Note: the PDK is modified. The flow below ran on IHP SG13G2 with a modified .lib file, in which the cells' delays, pin capacitances and power were randomly rescaled. The results are therefore not those of the original IHP SG13G2. The other PDK files (.lef, .gds, wire RC) are unchanged.

<file path="config.mk">
export PLATFORM = ihp-sg13g2
export DESIGN_NAME = mdu_seq
export DESIGN_NICKNAME = d
export VERILOG_FILES = /design/src/rtl/mdu_seq.sv
export SDC_FILE = /design/constraint.sdc
export NUM_CORES = 2
export LEC_CHECK = 0
export BUFFER_PORTS_ARGS = -buffer_cell sg13g2_buf_2
export CAP_MARGIN = 20
export CORE_ASPECT_RATIO = 1.1
export CORE_UTILIZATION = 45
export CTS_CLUSTER_DIAMETER = 150
export DETAILED_ROUTE_END_ITERATION = 8
export HOLD_SLACK_MARGIN = 0.03
export LIB_FILES = /design/modified/sg13g2_stdcell_typ_1p20V_25C.lib
export SYNTH_ARGS = -nofsm -noshare
export SYNTH_HDL_FRONTEND = slang
export SYNTH_SLANG_ARGS = --single-unit
</file>
<file path="constraint.sdc">
create_clock -name clk -period 3.5 [get_ports clk]
set_clock_uncertainty 0.05 [all_clocks]
set_input_delay 0.35 -clock clk [delete_from_list [all_inputs] [get_ports clk]]
set_output_delay 0.35 -clock clk [all_outputs]
set_load 0.01 [all_outputs]
</file>
<file path="src/rtl/mdu_seq.sv">
// Sequential multiply/divide unit: unsigned/signed MUL and DIV over 8/16/32-bit operands,
// one shift-add or restoring shift-subtract step per cycle.
module mdu_seq #(
  parameter int XLEN = 32
) (
  input  logic            clk,
  input  logic            rst_n,
  input  logic            in_valid,
  output logic            in_ready,
  input  logic [1:0]      op,
  input  logic [1:0]      size,
  input  logic [XLEN-1:0] opnd0_r,
  input  logic [XLEN-1:0] opnd1_r,
  input  logic [XLEN-1:0] opnd2_r,
  input  logic            kill,
  output logic            out_valid,
  input  logic            out_ready,
  output logic [XLEN-1:0] result_lo,
  output logic [XLEN-1:0] result_hi,
  output logic            cf_of,
  output logic            div_fault,
  output logic            busy
);
  localparam int unsigned DW = 2 * XLEN;
  localparam int unsigned CW = 6;

  typedef enum logic [2:0] {S_IDLE, S_PREP, S_ITER, S_FIX, S_DONE} state_t;
  state_t state, next_state;
  logic in_ready_d, busy_d, out_valid_d;

  logic [1:0]      op_q;
  logic [CW-1:0]   n_q, cnt_q;
  logic [XLEN-1:0] opa_q, opb_raw_q, opc_q;
  logic [XLEN-1:0] opb_q, mq_q, rem_q;
  logic [DW-1:0]   acc_q;
  logic            res_neg_q, rem_neg_q;

  function automatic logic [CW-1:0] eff_n(input logic [1:0] s);
    logic [CW-1:0] n;
    case (s)
      2'b00:   n = CW'(8);
      2'b01:   n = CW'(16);
      default: n = CW'(32);
    endcase
    if (n > CW'(XLEN)) n = CW'(XLEN);
    return n;
  endfunction

  logic is_div, is_sgn;
  assign is_div = op_q[1];
  assign is_sgn = op_q[0];

  // Operand masks for the effective width; top_n is the sign-bit position.
  logic [XLEN-1:0] mask_n, top_n;
  logic [DW-1:0]   mask_2n;
  always_comb begin
    mask_n  = '0;
    mask_2n = '0;
    for (int i = 0; i < XLEN; i++) mask_n[i] = (i < int'(n_q));
    for (int i = 0; i < int'(DW); i++) mask_2n[i] = (i < 2 * int'(n_q));
  end
  assign top_n = mask_n & ~(mask_n >> 1);

  // Magnitudes and the early divide-error check used in PREP.
  logic [XLEN-1:0] a_m, b_m, c_m, a_mag, b_mag, hi_mag, lo_mag;
  logic            a_neg, b_neg, c_neg, prep_fault;
  logic [DW-1:0]   dvd_raw, dvd_mag;
  logic [CW-1:0]   shamt;
  always_comb begin
    a_m        = opa_q & mask_n;
    b_m        = opb_raw_q & mask_n;
    c_m        = opc_q & mask_n;
    a_neg      = is_sgn & (|(a_m & top_n));
    b_neg      = is_sgn & (|(b_m & top_n));
    c_neg      = is_sgn & (|(c_m & top_n));
    a_mag      = a_neg ? ((~a_m + XLEN'(1)) & mask_n) : a_m;
    b_mag      = b_neg ? ((~b_m + XLEN'(1)) & mask_n) : b_m;
    dvd_raw    = (DW'(c_m) << n_q) | DW'(a_m);
    dvd_mag    = c_neg ? ((~dvd_raw + DW'(1)) & mask_2n) : dvd_raw;
    hi_mag     = XLEN'(dvd_mag >> n_q);
    lo_mag     = XLEN'(dvd_mag) & mask_n;
    prep_fault = is_div & ((b_mag == '0) | (hi_mag >= b_mag));
    shamt      = CW'(XLEN) - n_q;
  end

  logic [XLEN:0] trial;
  logic          trial_ge;
  assign trial    = {rem_q, mq_q[XLEN-1]};
  assign trial_ge = (trial >= {1'b0, opb_q});

  // Sign correction and overflow/flag evaluation for FIX.
  logic [DW-1:0]   prod;
  logic [XLEN-1:0] p_lo, p_hi, q_val, r_val, fix_lo, fix_hi;
  logic            q_ovf, fix_cf, fix_df;
  always_comb begin
    prod   = res_neg_q ? ((~acc_q + DW'(1)) & mask_2n) : acc_q;
    p_lo   = XLEN'(prod) & mask_n;
    p_hi   = XLEN'(prod >> n_q);
    q_val  = res_neg_q ? ((~mq_q + XLEN'(1)) & mask_n) : mq_q;
    r_val  = rem_neg_q ? ((~rem_q + XLEN'(1)) & mask_n) : rem_q;
    q_ovf  = is_sgn & (mq_q > (res_neg_q ? top_n : (top_n - XLEN'(1))));
    fix_lo = p_lo;
    fix_hi = p_hi;
    fix_df = 1'b0;
    fix_cf = is_sgn ? (p_hi != ((|(p_lo & top_n)) ? mask_n : '0)) : (p_hi != '0);
    if (is_div) begin
      fix_cf = 1'b0;
      fix_df = q_ovf;
      fix_lo = q_ovf ? '0 : q_val;
      fix_hi = q_ovf ? '0 : r_val;
    end
  end

  // State and registered handshake flags.
  always_ff @(posedge clk or negedge rst_n) begin
    if (!rst_n) begin
      state     <= S_IDLE;
      in_ready  <= 1'b1;
      busy      <= 1'b0;
      out_valid <= 1'b0;
    end else begin
      state     <= next_state;
      in_ready  <= in_ready_d;
      busy      <= busy_d;
      out_valid <= out_valid_d;
    end
  end

  always_comb begin
    next_state = state;
    case (state)
      S_IDLE: if (in_valid) next_state = S_PREP;
      S_PREP: next_state = prep_fault ? S_DONE : S_ITER;
      S_ITER: if (cnt_q == '0) next_state = S_FIX;
      S_FIX:  next_state = S_DONE;
      S_DONE: if (out_ready) next_state = S_IDLE;
      default: next_state = S_IDLE;
    endcase
    if (kill && (state != S_IDLE)) next_state = S_IDLE;
  end

  always_comb begin
    in_ready_d  = 1'b0;
    busy_d      = 1'b1;
    out_valid_d = 1'b0;
    case (next_state)
      S_IDLE: begin
        in_ready_d = 1'b1;
        busy_d     = 1'b0;
      end
      S_DONE:  out_valid_d = 1'b1;
      default: ;
    endcase
  end

  // Datapath registers.
  always_ff @(posedge clk or negedge rst_n) begin
    if (!rst_n) begin
      op_q      <= '0;
      n_q       <= '0;
      cnt_q     <= '0;
      opa_q     <= '0;
      opb_raw_q <= '0;
      opc_q     <= '0;
      opb_q     <= '0;
      mq_q      <= '0;
      rem_q     <= '0;
      acc_q     <= '0;
      res_neg_q <= 1'b0;
      rem_neg_q <= 1'b0;
      result_lo <= '0;
      result_hi <= '0;
      cf_of     <= 1'b0;
      div_fault <= 1'b0;
    end else begin
      case (state)
        S_IDLE: if (in_valid) begin
          op_q      <= op;
          n_q       <= eff_n(size);
          opa_q     <= opnd0_r;
          opb_raw_q <= opnd1_r;
          opc_q     <= opnd2_r;
          result_lo <= '0;
          result_hi <= '0;
          cf_of     <= 1'b0;
          div_fault <= 1'b0;
        end
        S_PREP: begin
          acc_q     <= '0;
          cnt_q     <= n_q - CW'(1);
          res_neg_q <= is_div ? (c_neg ^ b_neg) : (a_neg ^ b_neg);
          rem_neg_q <= c_neg;
          opb_q     <= is_div ? b_mag : a_mag;
          mq_q      <= (is_div ? lo_mag : b_mag) << shamt;
          rem_q     <= hi_mag;
          if (prep_fault) div_fault <= 1'b1;
        end
        S_ITER: begin
          cnt_q <= cnt_q - CW'(1);
          if (is_div) begin
            rem_q <= trial_ge ? XLEN'(trial - {1'b0, opb_q}) : XLEN'(trial);
            mq_q  <= {mq_q[XLEN-2:0], trial_ge};
          end else begin
            acc_q <= (acc_q << 1) + (mq_q[XLEN-1] ? DW'(opb_q) : '0);
            mq_q  <= mq_q << 1;
          end
        end
        S_FIX: begin
          result_lo <= fix_lo;
          result_hi <= fix_hi;
          cf_of     <= fix_cf;
          div_fault <= fix_df;
        end
        default: ;
      endcase
    end
  end
endmodule
</file>
<file path="ihp-sg13g2_excerpts/config.mk">
# Excerpt of ihp-sg13g2/config.mk
# A value set with ?= is a default, which the design's own settings replace.
export DONT_USE_CELLS += \
sg13g2_lgcp_1 \
sg13g2_sighold \
sg13g2_slgcp_1 \
sg13g2_dfrbp_2
export IO_PLACER_V ?= Metal2
export IO_PLACER_H ?= Metal3
export MIN_ROUTING_LAYER    ?= Metal2
export MAX_ROUTING_LAYER    ?= Metal5
</file>
<file path="ihp-sg13g2_excerpts/tech.lef">
# Excerpt of ihp-sg13g2/lef/sg13g2_tech.lef
LAYER Metal2
  TYPE ROUTING ;
  DIRECTION VERTICAL ;
  PITCH 0.48 ;
  WIDTH 0.20 ;
END Metal2
LAYER Metal3
  TYPE ROUTING ;
  DIRECTION HORIZONTAL ;
  PITCH 0.42 ;
  WIDTH 0.20 ;
END Metal3
LAYER Metal4
  TYPE ROUTING ;
  DIRECTION VERTICAL ;
  PITCH 0.48 ;
  WIDTH 0.20 ;
END Metal4
LAYER Metal5
  TYPE ROUTING ;
  DIRECTION HORIZONTAL ;
  PITCH 0.42 ;
  WIDTH 0.20 ;
END Metal5
# Excerpt of ihp-sg13g2/lef/sg13g2_stdcell.lef
SITE CoreSite
  CLASS CORE ;
  SIZE 0.48 BY 3.78 ;
END CoreSite
</file>
<file path="ihp-sg13g2_excerpts/setRC.tcl">
# Excerpt of ihp-sg13g2/setRC.tcl
# Resistance in kohm and capacitance in pF, per um of wire. Final timing uses extracted values instead.
set_layer_rc -layer Metal2 -resistance 2.53519E-03 -capacitance 1.69121E-04
set_layer_rc -layer Metal3 -resistance 1.54329E-03 -capacitance 1.82832E-04
set_layer_rc -layer Metal4 -resistance 6.31424E-04 -capacitance 1.66454E-04
set_layer_rc -layer Metal5 -resistance 6.84051E-04 -capacitance 8.57431E-05
set_wire_rc -signal -resistance 2.07259E-03 -capacitance 1.73072E-04
set_wire_rc -clock -resistance 2.48603E-03 -capacitance 1.44812E-04
</file>
<file path="ihp-sg13g2_excerpts/modified/cells.lib">
/* Modified .lib (not the original IHP SG13G2 values) */
/* An excerpt, not the whole library; the values are the modified ones that the flow read. Cells:
   for some kinds of gate, the type with the most total area after synthesis. Some cells of the
   worst setup path after layout are included. Delay tables are given for some arcs of that path,
   cut to the rows and columns near its slews and loads. Where several tables fit an arc's edges,
   the slowest sets its delay; tables that set no delay on this path are left out. The other tables
   are samples, cut to their first index points. Everything else is left out. */
/* /design/modified/sg13g2_stdcell_typ_1p20V_25C.lib (modified) */
library (sg13g2_stdcell_typ_1p20V_25C) {
  delay_model : table_lookup;
  capacitive_load_unit (1,pf);
  leakage_power_unit : "1pW";
  time_unit : "1ns";
  voltage_unit : "1V";
  input_threshold_pct_fall : 50;
  input_threshold_pct_rise : 50;
  nom_voltage : 1.2;
  output_threshold_pct_fall : 50;
  output_threshold_pct_rise : 50;
  slew_lower_threshold_pct_fall : 20;
  slew_lower_threshold_pct_rise : 20;
  slew_upper_threshold_pct_fall : 80;
  slew_upper_threshold_pct_rise : 80;
  power_lut_template (POWER_7x7ds1) {
    variable_1 : input_transition_time;
    variable_2 : total_output_net_capacitance;
  }
  lu_table_template (TIMING_DELAY_7x7ds1) {
    variable_1 : input_net_transition;
    variable_2 : total_output_net_capacitance;
  }
  power_lut_template (passive_POWER_7x1ds1) {
    variable_1 : input_transition_time;
  }
  cell (sg13g2_a21o_1) {
    area : 12.7008;
    pin (X) {
      direction : "output";
      function : "((A1*A2)+B1)";
      max_capacitance : 0.3;
      timing () {
        related_pin : "B1";
        timing_sense : positive_unate;
        timing_type : combinational;
        when : "(A1 * !A2)";
        cell_fall (TIMING_DELAY_7x7ds1) {
          index_1 ("0.0186, 0.0966");
          index_2 ("0.001, 0.0234");
          values ( \
            "0.0621967, 0.10678", \
            "0.0845595, 0.129399" \
          );
        }
      }
    }
    pin (A1) {
      direction : "input";
      capacitance : 0.00350568;
    }
    pin (A2) {
      direction : "input";
      capacitance : 0.00362147;
    }
    pin (B1) {
      direction : "input";
      capacitance : 0.0033948;
    }
  }
  cell (sg13g2_a22oi_1) {
    area : 10.8486;
    cell_leakage_power : 280.507;
    pin (Y) {
      direction : "output";
      function : "!((A1*A2)+(B1*B2))";
      max_capacitance : 0.3;
    }
    pin (A1) {
      direction : "input";
      capacitance : 0.00400366;
    }
    pin (A2) {
      direction : "input";
      capacitance : 0.00399344;
    }
    pin (B1) {
      direction : "input";
      capacitance : 0.00391885;
    }
    pin (B2) {
      direction : "input";
      capacitance : 0.00388985;
    }
  }
  cell (sg13g2_and2_1) {
    area : 9.072;
    cell_leakage_power : 165.132;
    pin (X) {
      direction : "output";
      function : "(A*B)";
      max_capacitance : 0.3;
    }
    pin (A) {
      direction : "input";
      capacitance : 0.00269511;
    }
    pin (B) {
      direction : "input";
      capacitance : 0.00268829;
    }
  }
  cell (sg13g2_and3_1) {
    area : 12.7008;
    pin (X) {
      direction : "output";
      function : "(A*B*C)";
      max_capacitance : 0.3;
      timing () {
        related_pin : "A";
        timing_sense : positive_unate;
        timing_type : combinational;
        cell_rise (TIMING_DELAY_7x7ds1) {
          index_1 ("0.0186, 0.0966, 0.174");
          index_2 ("0.001, 0.0234");
          values ( \
            "0.104284, 0.191989", \
            "0.141172, 0.229469", \
            "0.168025, 0.258102" \
          );
        }
      }
    }
    pin (A) {
      direction : "input";
      capacitance : 0.00268786;
    }
    pin (B) {
      direction : "input";
      capacitance : 0.00266527;
    }
    pin (C) {
      direction : "input";
      capacitance : 0.00267383;
    }
  }
  cell (sg13g2_buf_1) {
    area : 7.2576;
    cell_leakage_power : 124.658;
    pin (X) {
      direction : "output";
      function : "A";
      max_capacitance : 0.3;
    }
    pin (A) {
      direction : "input";
      capacitance : 0.00262553;
    }
  }
  cell (sg13g2_buf_2) {
    area : 9.072;
    pin (X) {
      direction : "output";
      function : "A";
      max_capacitance : 0.6;
      timing () {
        related_pin : "A";
        timing_sense : positive_unate;
        timing_type : combinational;
        cell_rise (TIMING_DELAY_7x7ds1) {
          index_1 ("0.0966, 0.174, 0.3294");
          index_2 ("0.001, 0.0468");
          values ( \
            "0.103794, 0.182843", \
            "0.130684, 0.211376", \
            "0.169599, 0.254986" \
          );
        }
      }
    }
    pin (A) {
      direction : "input";
      capacitance : 0.00303834;
    }
  }
  cell (sg13g2_dfrbpq_1) {
    area : 48.9888;
    cell_leakage_power : 546.252;
    pin (Q) {
      direction : "output";
      function : "IQ";
      max_capacitance : 0.3;
    }
    pin (CLK) {
      direction : "input";
      capacitance : 0.00409913;
      internal_power () {
        rise_power (passive_POWER_7x1ds1) {
          index_1 ("0.0186, 0.0966");
          values ( \
            "0.0100526, 0.00970106" \
          );
        }
      }
    }
    pin (D) {
      direction : "input";
      capacitance : 0.00210104;
    }
    pin (RESET_B) {
      direction : "input";
      capacitance : 0.00752826;
    }
    ff (IQ,IQN) {
      clear : "RESET_B'";
      clocked_on : "CLK";
      next_state : "D";
    }
  }
  cell (sg13g2_dfrbpq_2) {
    area : 50.8032;
    pin (Q) {
      direction : "output";
      function : "IQ";
      max_capacitance : 0.6;
      timing () {
        related_pin : "CLK";
        timing_sense : non_unate;
        timing_type : rising_edge;
        cell_fall (TIMING_DELAY_7x7ds1) {
          index_1 ("0.0186, 0.0966");
          index_2 ("0.001, 0.0468");
          values ( \
            "0.186812, 0.256669", \
            "0.228898, 0.298675" \
          );
        }
      }
    }
    pin (CLK) {
      direction : "input";
      capacitance : 0.00411301;
    }
    pin (D) {
      direction : "input";
      capacitance : 0.00210645;
    }
    pin (RESET_B) {
      direction : "input";
      capacitance : 0.00759347;
    }
    ff (IQ,IQN) {
      clear : "RESET_B'";
      clocked_on : "CLK";
      next_state : "D";
    }
  }
  cell (sg13g2_inv_1) {
    area : 5.4432;
    cell_leakage_power : 68.0435;
    pin (Y) {
      direction : "output";
      function : "!(A)";
      max_capacitance : 0.3;
      timing () {
        related_pin : "A";
        timing_sense : negative_unate;
        timing_type : combinational;
        cell_rise (TIMING_DELAY_7x7ds1) {
          index_1 ("0.0186, 0.0966");
          index_2 ("0.001, 0.0234");
          values ( \
            "0.0164518, 0.0679175", \
            "0.0318667, 0.101903" \
          );
        }
      }
    }
    pin (A) {
      direction : "input";
      capacitance : 0.0031542;
    }
  }
  cell (sg13g2_mux2_1) {
    area : 18.144;
    cell_leakage_power : 384.289;
    pin (X) {
      direction : "output";
      function : "(!S*A0)+(S*A1)";
      max_capacitance : 0.3;
      timing () {
        related_pin : "A0";
        timing_sense : positive_unate;
        timing_type : combinational;
        cell_fall (TIMING_DELAY_7x7ds1) {
          index_1 ("0.0186, 0.0966");
          index_2 ("0.001, 0.0234, 0.039, 0.0648");
          values ( \
            "0.0913543, 0.161319, 0.196547, 0.251486", \
            "0.121056, 0.192046, 0.22745, 0.282406" \
          );
        }
      }
    }
    pin (A0) {
      direction : "input";
      capacitance : 0.00333666;
    }
    pin (A1) {
      direction : "input";
      capacitance : 0.00346153;
    }
    pin (S) {
      direction : "input";
      capacitance : 0.00606037;
    }
  }
  cell (sg13g2_nand2_1) {
    area : 7.2576;
    cell_leakage_power : 156.804;
    pin (Y) {
      direction : "output";
      function : "!(A*B)";
      max_capacitance : 0.3;
    }
    pin (A) {
      direction : "input";
      capacitance : 0.00300137;
    }
    pin (B) {
      direction : "input";
      capacitance : 0.00309724;
    }
  }
  cell (sg13g2_nand2b_1) {
    area : 9.072;
    pin (Y) {
      direction : "output";
      function : "!(!A_N*B)";
      max_capacitance : 0.3;
      timing () {
        related_pin : "B";
        timing_sense : negative_unate;
        timing_type : combinational;
        cell_rise (TIMING_DELAY_7x7ds1) {
          index_1 ("0.0186, 0.0966");
          index_2 ("0.001, 0.0234, 0.039");
          values ( \
            "0.0245873, 0.085058, 0.125876", \
            "0.0491988, 0.125798, 0.167631" \
          );
        }
      }
    }
    pin (A_N) {
      direction : "input";
      capacitance : 0.00233187;
    }
    pin (B) {
      direction : "input";
      capacitance : 0.00314638;
    }
  }
  cell (sg13g2_nor2_1) {
    area : 7.2576;
    cell_leakage_power : 174.139;
    pin (Y) {
      direction : "output";
      function : "!(A+B)";
      max_capacitance : 0.3;
    }
    pin (A) {
      direction : "input";
      capacitance : 0.0031319;
    }
    pin (B) {
      direction : "input";
      capacitance : 0.00300663;
    }
  }
  cell (sg13g2_nor3_2) {
    area : 16.3296;
    pin (Y) {
      direction : "output";
      function : "!(A+B+C)";
      max_capacitance : 0.6;
      timing () {
        related_pin : "B";
        timing_sense : negative_unate;
        timing_type : combinational;
        cell_fall (TIMING_DELAY_7x7ds1) {
          index_1 ("0.0966, 0.174, 0.3294");
          index_2 ("0.001, 0.0468, 0.078");
          values ( \
            "0.0386991, 0.0919136, 0.119061", \
            "0.0497105, 0.118038, 0.149583", \
            "0.0643811, 0.157511, 0.197605" \
          );
        }
      }
    }
    pin (A) {
      direction : "input";
      capacitance : 0.00593248;
    }
    pin (B) {
      direction : "input";
      capacitance : 0.00592435;
    }
    pin (C) {
      direction : "input";
      capacitance : 0.00573901;
    }
  }
  cell (sg13g2_o21ai_1) {
    area : 9.072;
    cell_leakage_power : 182.362;
    pin (Y) {
      direction : "output";
      function : "!((A1+A2)*B1)";
      max_capacitance : 0.3;
      timing () {
        related_pin : "A2";
        timing_sense : negative_unate;
        timing_type : combinational;
        cell_rise (TIMING_DELAY_7x7ds1) {
          index_1 ("0.0186, 0.0966");
          index_2 ("0.0234, 0.039, 0.0648");
          values ( \
            "0.144964, 0.216903, 0.335742", \
            "0.168835, 0.24101, 0.359928" \
          );
        }
      }
      internal_power () {
        related_pin : "B1";
        rise_power (POWER_7x7ds1) {
          index_1 ("0.0186, 0.0966");
          index_2 ("0.001, 0.0234");
          values ( \
            "0.00119104, 0.00155222", \
            "0.00108318, 0.00138622" \
          );
        }
      }
    }
    pin (A1) {
      direction : "input";
      capacitance : 0.00330412;
    }
    pin (A2) {
      direction : "input";
      capacitance : 0.00327379;
    }
    pin (B1) {
      direction : "input";
      capacitance : 0.00314544;
    }
  }
  cell (sg13g2_or2_1) {
    area : 9.072;
    cell_leakage_power : 195.321;
    pin (X) {
      direction : "output";
      function : "(A+B)";
      max_capacitance : 0.3;
      timing () {
        related_pin : "A";
        timing_sense : positive_unate;
        timing_type : combinational;
        cell_rise (TIMING_DELAY_7x7ds1) {
          index_1 ("0.0186, 0.0966, 0.174");
          index_2 ("0.001, 0.0234");
          values ( \
            "0.0445297, 0.0966494", \
            "0.073889, 0.126422", \
            "0.0928226, 0.146043" \
          );
        }
      }
    }
    pin (A) {
      direction : "input";
      capacitance : 0.0025675;
    }
    pin (B) {
      direction : "input";
      capacitance : 0.002389;
    }
  }
  cell (sg13g2_xnor2_1) {
    area : 14.5152;
    cell_leakage_power : 370.057;
    pin (Y) {
      direction : "output";
      function : "!(A^B)";
      max_capacitance : 0.3;
      timing () {
        related_pin : "A";
        timing_sense : non_unate;
        timing_type : combinational;
        cell_rise (TIMING_DELAY_7x7ds1) {
          index_1 ("0.0186, 0.0966");
          index_2 ("0.001, 0.0234");
          values ( \
            "0.0598357, 0.205057", \
            "0.0901316, 0.240441" \
          );
        }
      }
      internal_power () {
        related_pin : "B";
        rise_power (POWER_7x7ds1) {
          index_1 ("0.0186, 0.0966");
          index_2 ("0.001, 0.0234, 0.039");
          values ( \
            "0.00636373, 0.00633728, 0.0061929", \
            "0.00609398, 0.0062201, 0.00618945" \
          );
        }
      }
    }
    pin (A) {
      direction : "input";
      capacitance : 0.00792672;
    }
    pin (B) {
      direction : "input";
      capacitance : 0.00717452;
    }
  }
}
</file>
The following results are with the modified .lib, not the original.
# == Word-level counts from Yosys, hierarchy flattened ==
# Cells that the tools add are included.
# classes
n_addsub,12
magnitude_cmp,100
eq_ne,11
shift,4
n_mux,47
n_bitwise,32
reduce_logical,20
# op_table
cell,n
$mux W32,16
$and A32 B32 Y32,14
$pmux W32 S2,4
$lt A6 B7 Y1 const A,32
$mux W64,3
$add A32 B1 Y32 const B,4
$add A64 B1 Y64 const B,2
$and A64 B64 Y64,2
$not A32 Y32,4
$not A64 Y64,2
$pmux W64 S2,1
$reduce_or A32 Y1,4
$shr A64 B6 Y32,2
$lt A5 B7 Y1 const A,16
$lt A5 B6 Y1 const A,16
$add A64 B32 Y64,1
$or A64 B32 Y64,1
$shl A32 B6 Y64,1
$lt A4 B7 Y1 const A,8
$lt A4 B6 Y1 const A,8
$ge A33 B32 Y1,1
$ge A32 B32 Y1,1
$gt A32 B32 Y1,1
$logic_not A32 Y1,1
38 further kinds,81
# word_totals
register_bits,344
inputBits,105
word_cells,246

# == Logic depth before layout (Yosys ltp) ==
# depth
word_depth,17
ltp_mapped,29
mapped_depth_nobuf,19

# == Worst setup path after synthesis ==
# Ideal clock, no wire load.
# synth_timing
path_type,register to register
start,register n_q[5]
end,register busy
setup_ns,0.144
arrival_ns,2.915
slack_ns,0.391
path_stages_with_launch,28
n_path_buf,8
path_cell_list,dfrbpq_1 > buf_8 > or2_1 > buf_8 > buf_16 > o21ai_1 > or3_1 > buf_1 > nor4_2 > and3_1 > buf_8 > and4_1 > buf_8 > nand4_1 > buf_2 > mux2_1 > and2_1 > buf_4 > mux4_1 > a21oi_1 > nand2_1 > nand4_1 > nor3_2 > nand4_1 > nor4_2 > nor3_1 > o21ai_1 > nand3b_1
# synth_via
elab_chain_len,17
word_cells_on_any_way,127
classes_between,2 x add/sub; 97 x order compare; 2 x shift; 6 x mux; 16 x bitwise; 4 x reduce/logical
# synth_rtl
item,line,rtl
"start, declared",32,"logic [CW-1:0] n_q, cnt_q;"
"start signal, assigned",179,n_q <= eff_n(size);
"$lt A1 B6 Y1, or another cell as far along",59,for (int i = 0; i < XLEN; i++) mask_n[i] = (i < int'(n_q));
$and A32 B32 Y32,72,c_m = opc_q & mask_n;
$shl A32 B6 Y64,78,dvd_raw = (DW'(c_m) << n_q) | DW'(a_m);
$or A64 B32 Y64,78,
$not A64 Y64,79,dvd_mag = c_neg ? ((~dvd_raw + DW'(1)) & mask_2n) : dvd_raw;
$add A64 B1 Y64,79,
$and A64 B64 Y64,79,
$mux W64,79,
(+2 left out),--,
$or A1 B1 Y1 (*),82,prep_fault = is_div & ((b_mag == '0) | (hi_mag >= b_mag));
$and A1 B1 Y1 (*),82,
$mux W3 (*),133,S_PREP: next_state = prep_fault ? S_DONE : S_ITER;
$pmux W3 S5 (*),131,case (state)
$mux W3 (*),139,if (kill && (state != S_IDLE)) next_state = S_IDLE;
$logic_not A3 Y1 (*),146,case (next_state)
$mux W1 (*),146,
via busy_d,29,"logic in_ready_d, busy_d, out_valid_d;"
"end signal, assigned",124,busy <= busy_d;
"end, declared",22,output logic busy
# The timed path passes the listed nets; every way through them passes the cells marked *.
# A chain may end at the register's enable or synchronous reset.

# == Worst setup path after layout ==
# layout_timing
start,register n_q[5]
end,register in_ready
# layout_via
elab_chain_len,17
word_cells_on_any_way,127
classes_between,2 x add/sub; 97 x order compare; 2 x shift; 6 x mux; 16 x bitwise; 4 x reduce/logical
# layout_rtl
item,line,rtl
"$lt A1 B6 Y1, or another cell as far along",59,
$and A32 B32 Y32,72,
$shl A32 B6 Y64,78,
$or A64 B32 Y64,78,
$not A64 Y64,79,
$add A64 B1 Y64,79,
$and A64 B64 Y64,79,
$mux W64,79,
(+2 left out),--,
$or A1 B1 Y1 (*),82,
$and A1 B1 Y1 (*),82,
$mux W3 (*),133,
$pmux W3 S5 (*),131,
$mux W3 (*),139,
via next_state[2],28,"state_t state, next_state;"
$logic_not A3 Y1 (*),146,
$mux W1 (*),146,
"end signal, assigned",123,in_ready <= in_ready_d;
"end, declared",9,"output logic in_ready,"
# Marks and branches as above.

# == Cells and area after synthesis, for the excerpt's cell types ==
# synth_cells_by_type
cell_type,n,area_um2
dfrbpq_1,340,16656.2
o21ai_1,539,4889.8
xnor2_1,248,3599.8
buf_1,476,3454.6
nand2_1,469,3403.8
mux2_1,174,3157.1
a22oi_1,253,2744.7
nor2_1,373,2707.1
a21o_1,66,838.3
buf_2,83,753.0
nand2b_1,82,743.9
inv_1,134,729.4
and2_1,76,689.5
or2_1,51,462.7
and3_1,26,330.2
nor3_2,5,81.6
types not in the excerpt (21),1055,12145.6
all cells,4450,57387.2

# == Slew, load and delay along the final worst setup path ==
# Extracted parasitics: loads include the wires, and delays are computed at the effective capacitance, not at the whole load.
# layout_path_start
path_type,register to register
launch_clk_at_ns,0.3460
# layout_arcs
cell_type,pins,edges,input_wire_delay_ns,in_slew_ns,fanout,load_pF,arc_delay_ns,t_out_ns
dfrbpq_2,CLK -> Q,rise -> fall,0.0000,0.0298,3,0.0191,0.2204,0.5664
buf_8,A -> X,fall -> fall,0.0001,0.0470,8,0.0373,0.0988,0.6653
buf_1,A -> X,fall -> fall,0.0015,0.0327,6,0.0426,0.1737,0.8405
and2_1,A -> X,fall -> fall,0.0010,0.1514,2,0.0114,0.1529,0.9944
a21oi_1,B1 -> Y,fall -> rise,0.0002,0.0548,2,0.0098,0.0763,1.0708
and3_1,A -> X,rise -> rise,0.0001,0.0740,2,0.0094,0.1637,1.2346
and3_2,A -> X,rise -> rise,0.0001,0.0644,3,0.0244,0.2059,1.4406
buf_1,A -> X,rise -> rise,0.0006,0.0857,8,0.0360,0.1994,1.6406
buf_2,A -> X,rise -> rise,0.0004,0.1690,7,0.0373,0.1926,1.8335
nand2_1,A -> Y,rise -> fall,0.0006,0.0970,3,0.0141,0.1116,1.9457
o21ai_1,A2 -> Y,fall -> rise,0.0001,0.0939,4,0.0302,0.1993,2.1451
nor3_1,C -> Y,rise -> fall,0.0005,0.2150,1,0.0041,0.0570,2.2026
a21o_1,B1 -> X,fall -> fall,0.0000,0.0466,1,0.0046,0.0773,2.2799
mux4_1,A1 -> X,fall -> fall,0.0000,0.0223,2,0.0125,0.1918,2.4717
buf_1,A -> X,fall -> fall,0.0001,0.0678,1,0.0049,0.0922,2.5641
mux2_1,A0 -> X,fall -> fall,0.0000,0.0291,3,0.0265,0.1721,2.7362
nand2b_1,B -> Y,fall -> rise,0.0010,0.0937,1,0.0046,0.0606,2.7978
nand4_1,C -> Y,rise -> fall,0.0000,0.0442,1,0.0050,0.1122,2.9100
a21o_1,B1 -> X,fall -> fall,0.0000,0.0899,1,0.0075,0.0956,3.0056
a221oi_1,A1 -> Y,fall -> rise,0.0001,0.0276,1,0.0119,0.1432,3.1489
nor4_2,B -> Y,rise -> fall,0.0002,0.1435,2,0.0308,0.0904,3.2395
nor4_1,D -> Y,fall -> rise,0.0015,0.0721,1,0.0098,0.1414,3.3823
nor3_2,B -> Y,rise -> fall,0.0001,0.1589,3,0.0102,0.0606,3.4431
nand3b_1,A_N -> Y,fall -> fall,0.0001,0.0384,1,0.0029,0.0900,3.5331
# layout_path_end
arrival_ns,3.5331
t_required_ns,3.6608
slack_ns,0.1277

The following results are with the modified .lib, not the original.
==> impl_metrics.ini <==
[route]
drcViolationCount = 0
firstDrtPassIters = 5
dr_wl_metal4_um = 22250
drt_iter0_drc = 3752
wl_per_cell_um = 36.72
wl_metal2_um = 74090
wl_metal3_um = 76470
drt_wl_total_um = 174300
routed_via_density = 7.331
dr_total_vias = 34790
drt.antenna.violating_nets = 0

[min_path]
hold_path_class = input port to register

[sta]
finalHoldViolations = 0
setup_slack_ns = 0.1277
fmax_ghz = 0.2965
tns_ns = 0
drv_fanout = 0
worst_pin_slew_ns = 0.5780
fin_crit_sh_pct = 96.35
whs_ns = 0.1320
period_needed_ns = 3.372
finalMaxSlewViolations = 0
slew_headroom_pct = 76.95
setup_viol = 0

[synth]
synth_cell_types = 37
synth_mux_area_share_pct = 5.966
synth_compound_area_share_pct = 21.22
synth_seq_cells = 340
yosysTopAreaCell = dfrbpq_1
synth.area.top_cells = dfrbpq_1 29%, o21ai_1 8.5%, xnor2_1 6.3%
synth_comb_area_leader = simple AND/OR/NAND/NOR gates
synth-seq-area-share_pct = 29.02
syn_inst = 4450
synth_ff_type = dfrbpq_1
ys_warn_count = 1
syn-num-nets = 4555
syn_avg_cell_area_um2 = 12.90
synth_xor_xnor_area_share_pct = 8.802
netlist_area_um2 = 57400
synthSimpleGateAreaFrac_pct = 23.81
synth.top_cell.area_share_pct = 29.02

[clock_network]
clkLatencyLatePin_ns = 0.35
clk_pin_slew_ns = 0.03
cts_tree = done
h-tree-depth = 3
cts_buffers = 52
ctsLongestPathBuffers = 3
clkSinkCount = 340
clock-root-buffer = buf_16

[finish]
fin_nets = 4846
diodes = 0
fin_cells = 4746
post-route-util_pct = 48.86
drive_above_1_share_pct = 7.396
syn2layout_area_growth_pct = 7.163

[placed_design]
place.gp.congestion = 0.6134
dpl.hpwl_um = 145300
placed_cells = 4667
portBuffers = 173
post-place-ws_ns = 0.08475

[global_route]
grt_antenna_before_repair = 0
grt_overflow = 0
track_usage_pct = 14.24
grt_pass1_wl_um = 249100
grt_max_degree = 9
first_global_vias = 31930

[die]
core_area_um2 = 125900
fp.dieH_um = 409.6
die_area_um2 = 153800
tap_cells = 0
start_util_pct = 45.59
die_w_um = 375.5
rows = 98
ios = 174

[pwr]
combPwrFrac_pct = 62.2
switching_share_pct = 55.90
p_sw_uw = 15470
p_leak_uw = 6.012
p_seq_share_pct = 27.3
pwr-share-clk_pct = 10.5
max-vdd-ir-drop_mv = 17.35
power.density_nw_per_um2 = 450.1
intPower_uw = 12200

[setup_path]
rrSetupSlack_ns = 0.13
crit_fanout = 8
required_ns = 3.66
r2r-end = in_ready
cp-end-kind = register
start_kind = register
rr_startpoint = n_q[5]
arrival_ns = 3.53
critical_path_class = register to register
reg2reg_depth = 23
startpoint = n_q[5]
cp-endpoint = in_ready

[flow_run]
max-cap-violations = 0

[outcome]
status = finished, final reports clean
per-stage QoR:
step           power, uW  instance area (um^2)
2_1_floorplan      18220                 57400
3_3_place_gp       23810                 58470
3_5_place_dp       23900                 58470
4_1_cts            26860                 61090
5_1_grt            29200                 61510
6_report           27680                 61510
per-layer routing:
layer	global-route usage [%]	part of all wire, %	vias up
Metal4	2.298	13	132
Metal2	33.30	43	16060
Metal1	-	-	16100
Metal5	0.1433	0.85	-
Metal3	22.50	44	2506
logic make-up after synthesis:
group / Yosys count
AOI/OAI and AO/OA: 1216
and+or+nand+nor: 1592
muxes: 181
xor gates and xnor gates: 348
buffers and inverters: 773
DFF: 340
state kept, by name (all words and copies together) (netlist names), 2 cells and up:
| name | count |
|---|---|
| mq_q | 32 |
| op_q | 2 |
| rem_q | 32 |
| state | 2 |
| opb_q | 32 |
| opc_q | 32 |
| opa_q | 32 |
| result_hi | 32 |
| cnt_q | 6 |
| result_lo | 32 |
| acc_q | 64 |
| n_q | 3 |
| opb_raw_q | 32 |
what timing repair did:
item,in CTS,in global routing
hold buffers,1,0
setup endpoints to repair,0,26
endpoints found under the hold margin,1,0
gates resized for setup,0,56
setup buffers,0,19
cell usage after synthesis (all sizes together), types with 82 or more instances:
cell type,n
buf,636
o21ai,539
nand2,469
nor2,374
dfrbpq,340
a21oi,276
a22oi,253
xnor2,248
mux2,174
nor3,144
inv,137
nand3,122
xor2,100
a221oi,82
nand2b,82
critical path: stages (launching register included):
cell      delay, ns
dfrbpq_2       0.22
buf_8          0.10
buf_1          0.17
and2_1         0.15
a21oi_1        0.08
and3_1         0.16
and3_2         0.21
buf_1          0.20
buf_2          0.19
nand2_1        0.11
o21ai_1        0.20
nor3_1         0.06
a21o_1         0.08
mux4_1         0.19
buf_1          0.09
mux2_1         0.17
nand2b_1       0.06
nand4_1        0.11
a21o_1         0.10
a221oi_1       0.14
nor4_2         0.09
nor4_1         0.14
nor3_2         0.06
nand3b_1       0.09
cell type report:
| class | instances | area [um^2] |
|---|---|---|
| inverter | 137 | 751.2 |
| fill | 7708 | 64380 |
| sequential | 340 | 16660 |
| multi-input combinational | 3337 | 34430 |
| clock inverter | 1 | 10.89 |
| clock buffer | 58 | 2600 |
| timing repair buffer | 873 | 7054 |
how the worst min path moves through the flow:
stage | startpoint | to | slack, ns | cells past startpoint
floorplan | cnt_q[2] | cnt_q[2] | 0.23 | 1
global placement | result_lo[7] | result_lo[7] | 0.24 | 2
detailed placement | result_lo[20] | result_lo[20] | 0.24 | 2
CTS | size[0] | n_q[4] | 0.05 | 3
global route | opnd1_r[11] | opb_raw_q[11] | 0.05 | 2
finish | size[0] | n_q[4] | 0.13 | 3
cell usage in the layout, fill, tap and decap left out, types with 134 or more instances in the layout:
| cell | n |
|---|---|
| inv_1 | 134 |
| o21ai_1 | 539 |
| mux2_1 | 172 |
| buf_2 | 222 |
| a21oi_1 | 272 |
| nor3_1 | 136 |
| nand2_1 | 469 |
| buf_1 | 624 |
| dfrbpq_1 | 337 |
| a22oi_1 | 253 |
| nor2_1 | 371 |
| xnor2_1 | 248 |
power groups by stage:
stage | combinational (uW) | sequential, uW | clock (uW)
6_report | 17200 | 7550 | 2910
5_1_grt | 18500 | 7680 | 3060
4_1_cts | 16400 | 7530 | 2920
3_5_place_dp | 16300 | 7580 | 0
3_3_place_gp | 16200 | 7570 | 0
2_1_floorplan | 11500 | 6710 | 0
(Power assumes the default switching activity.)
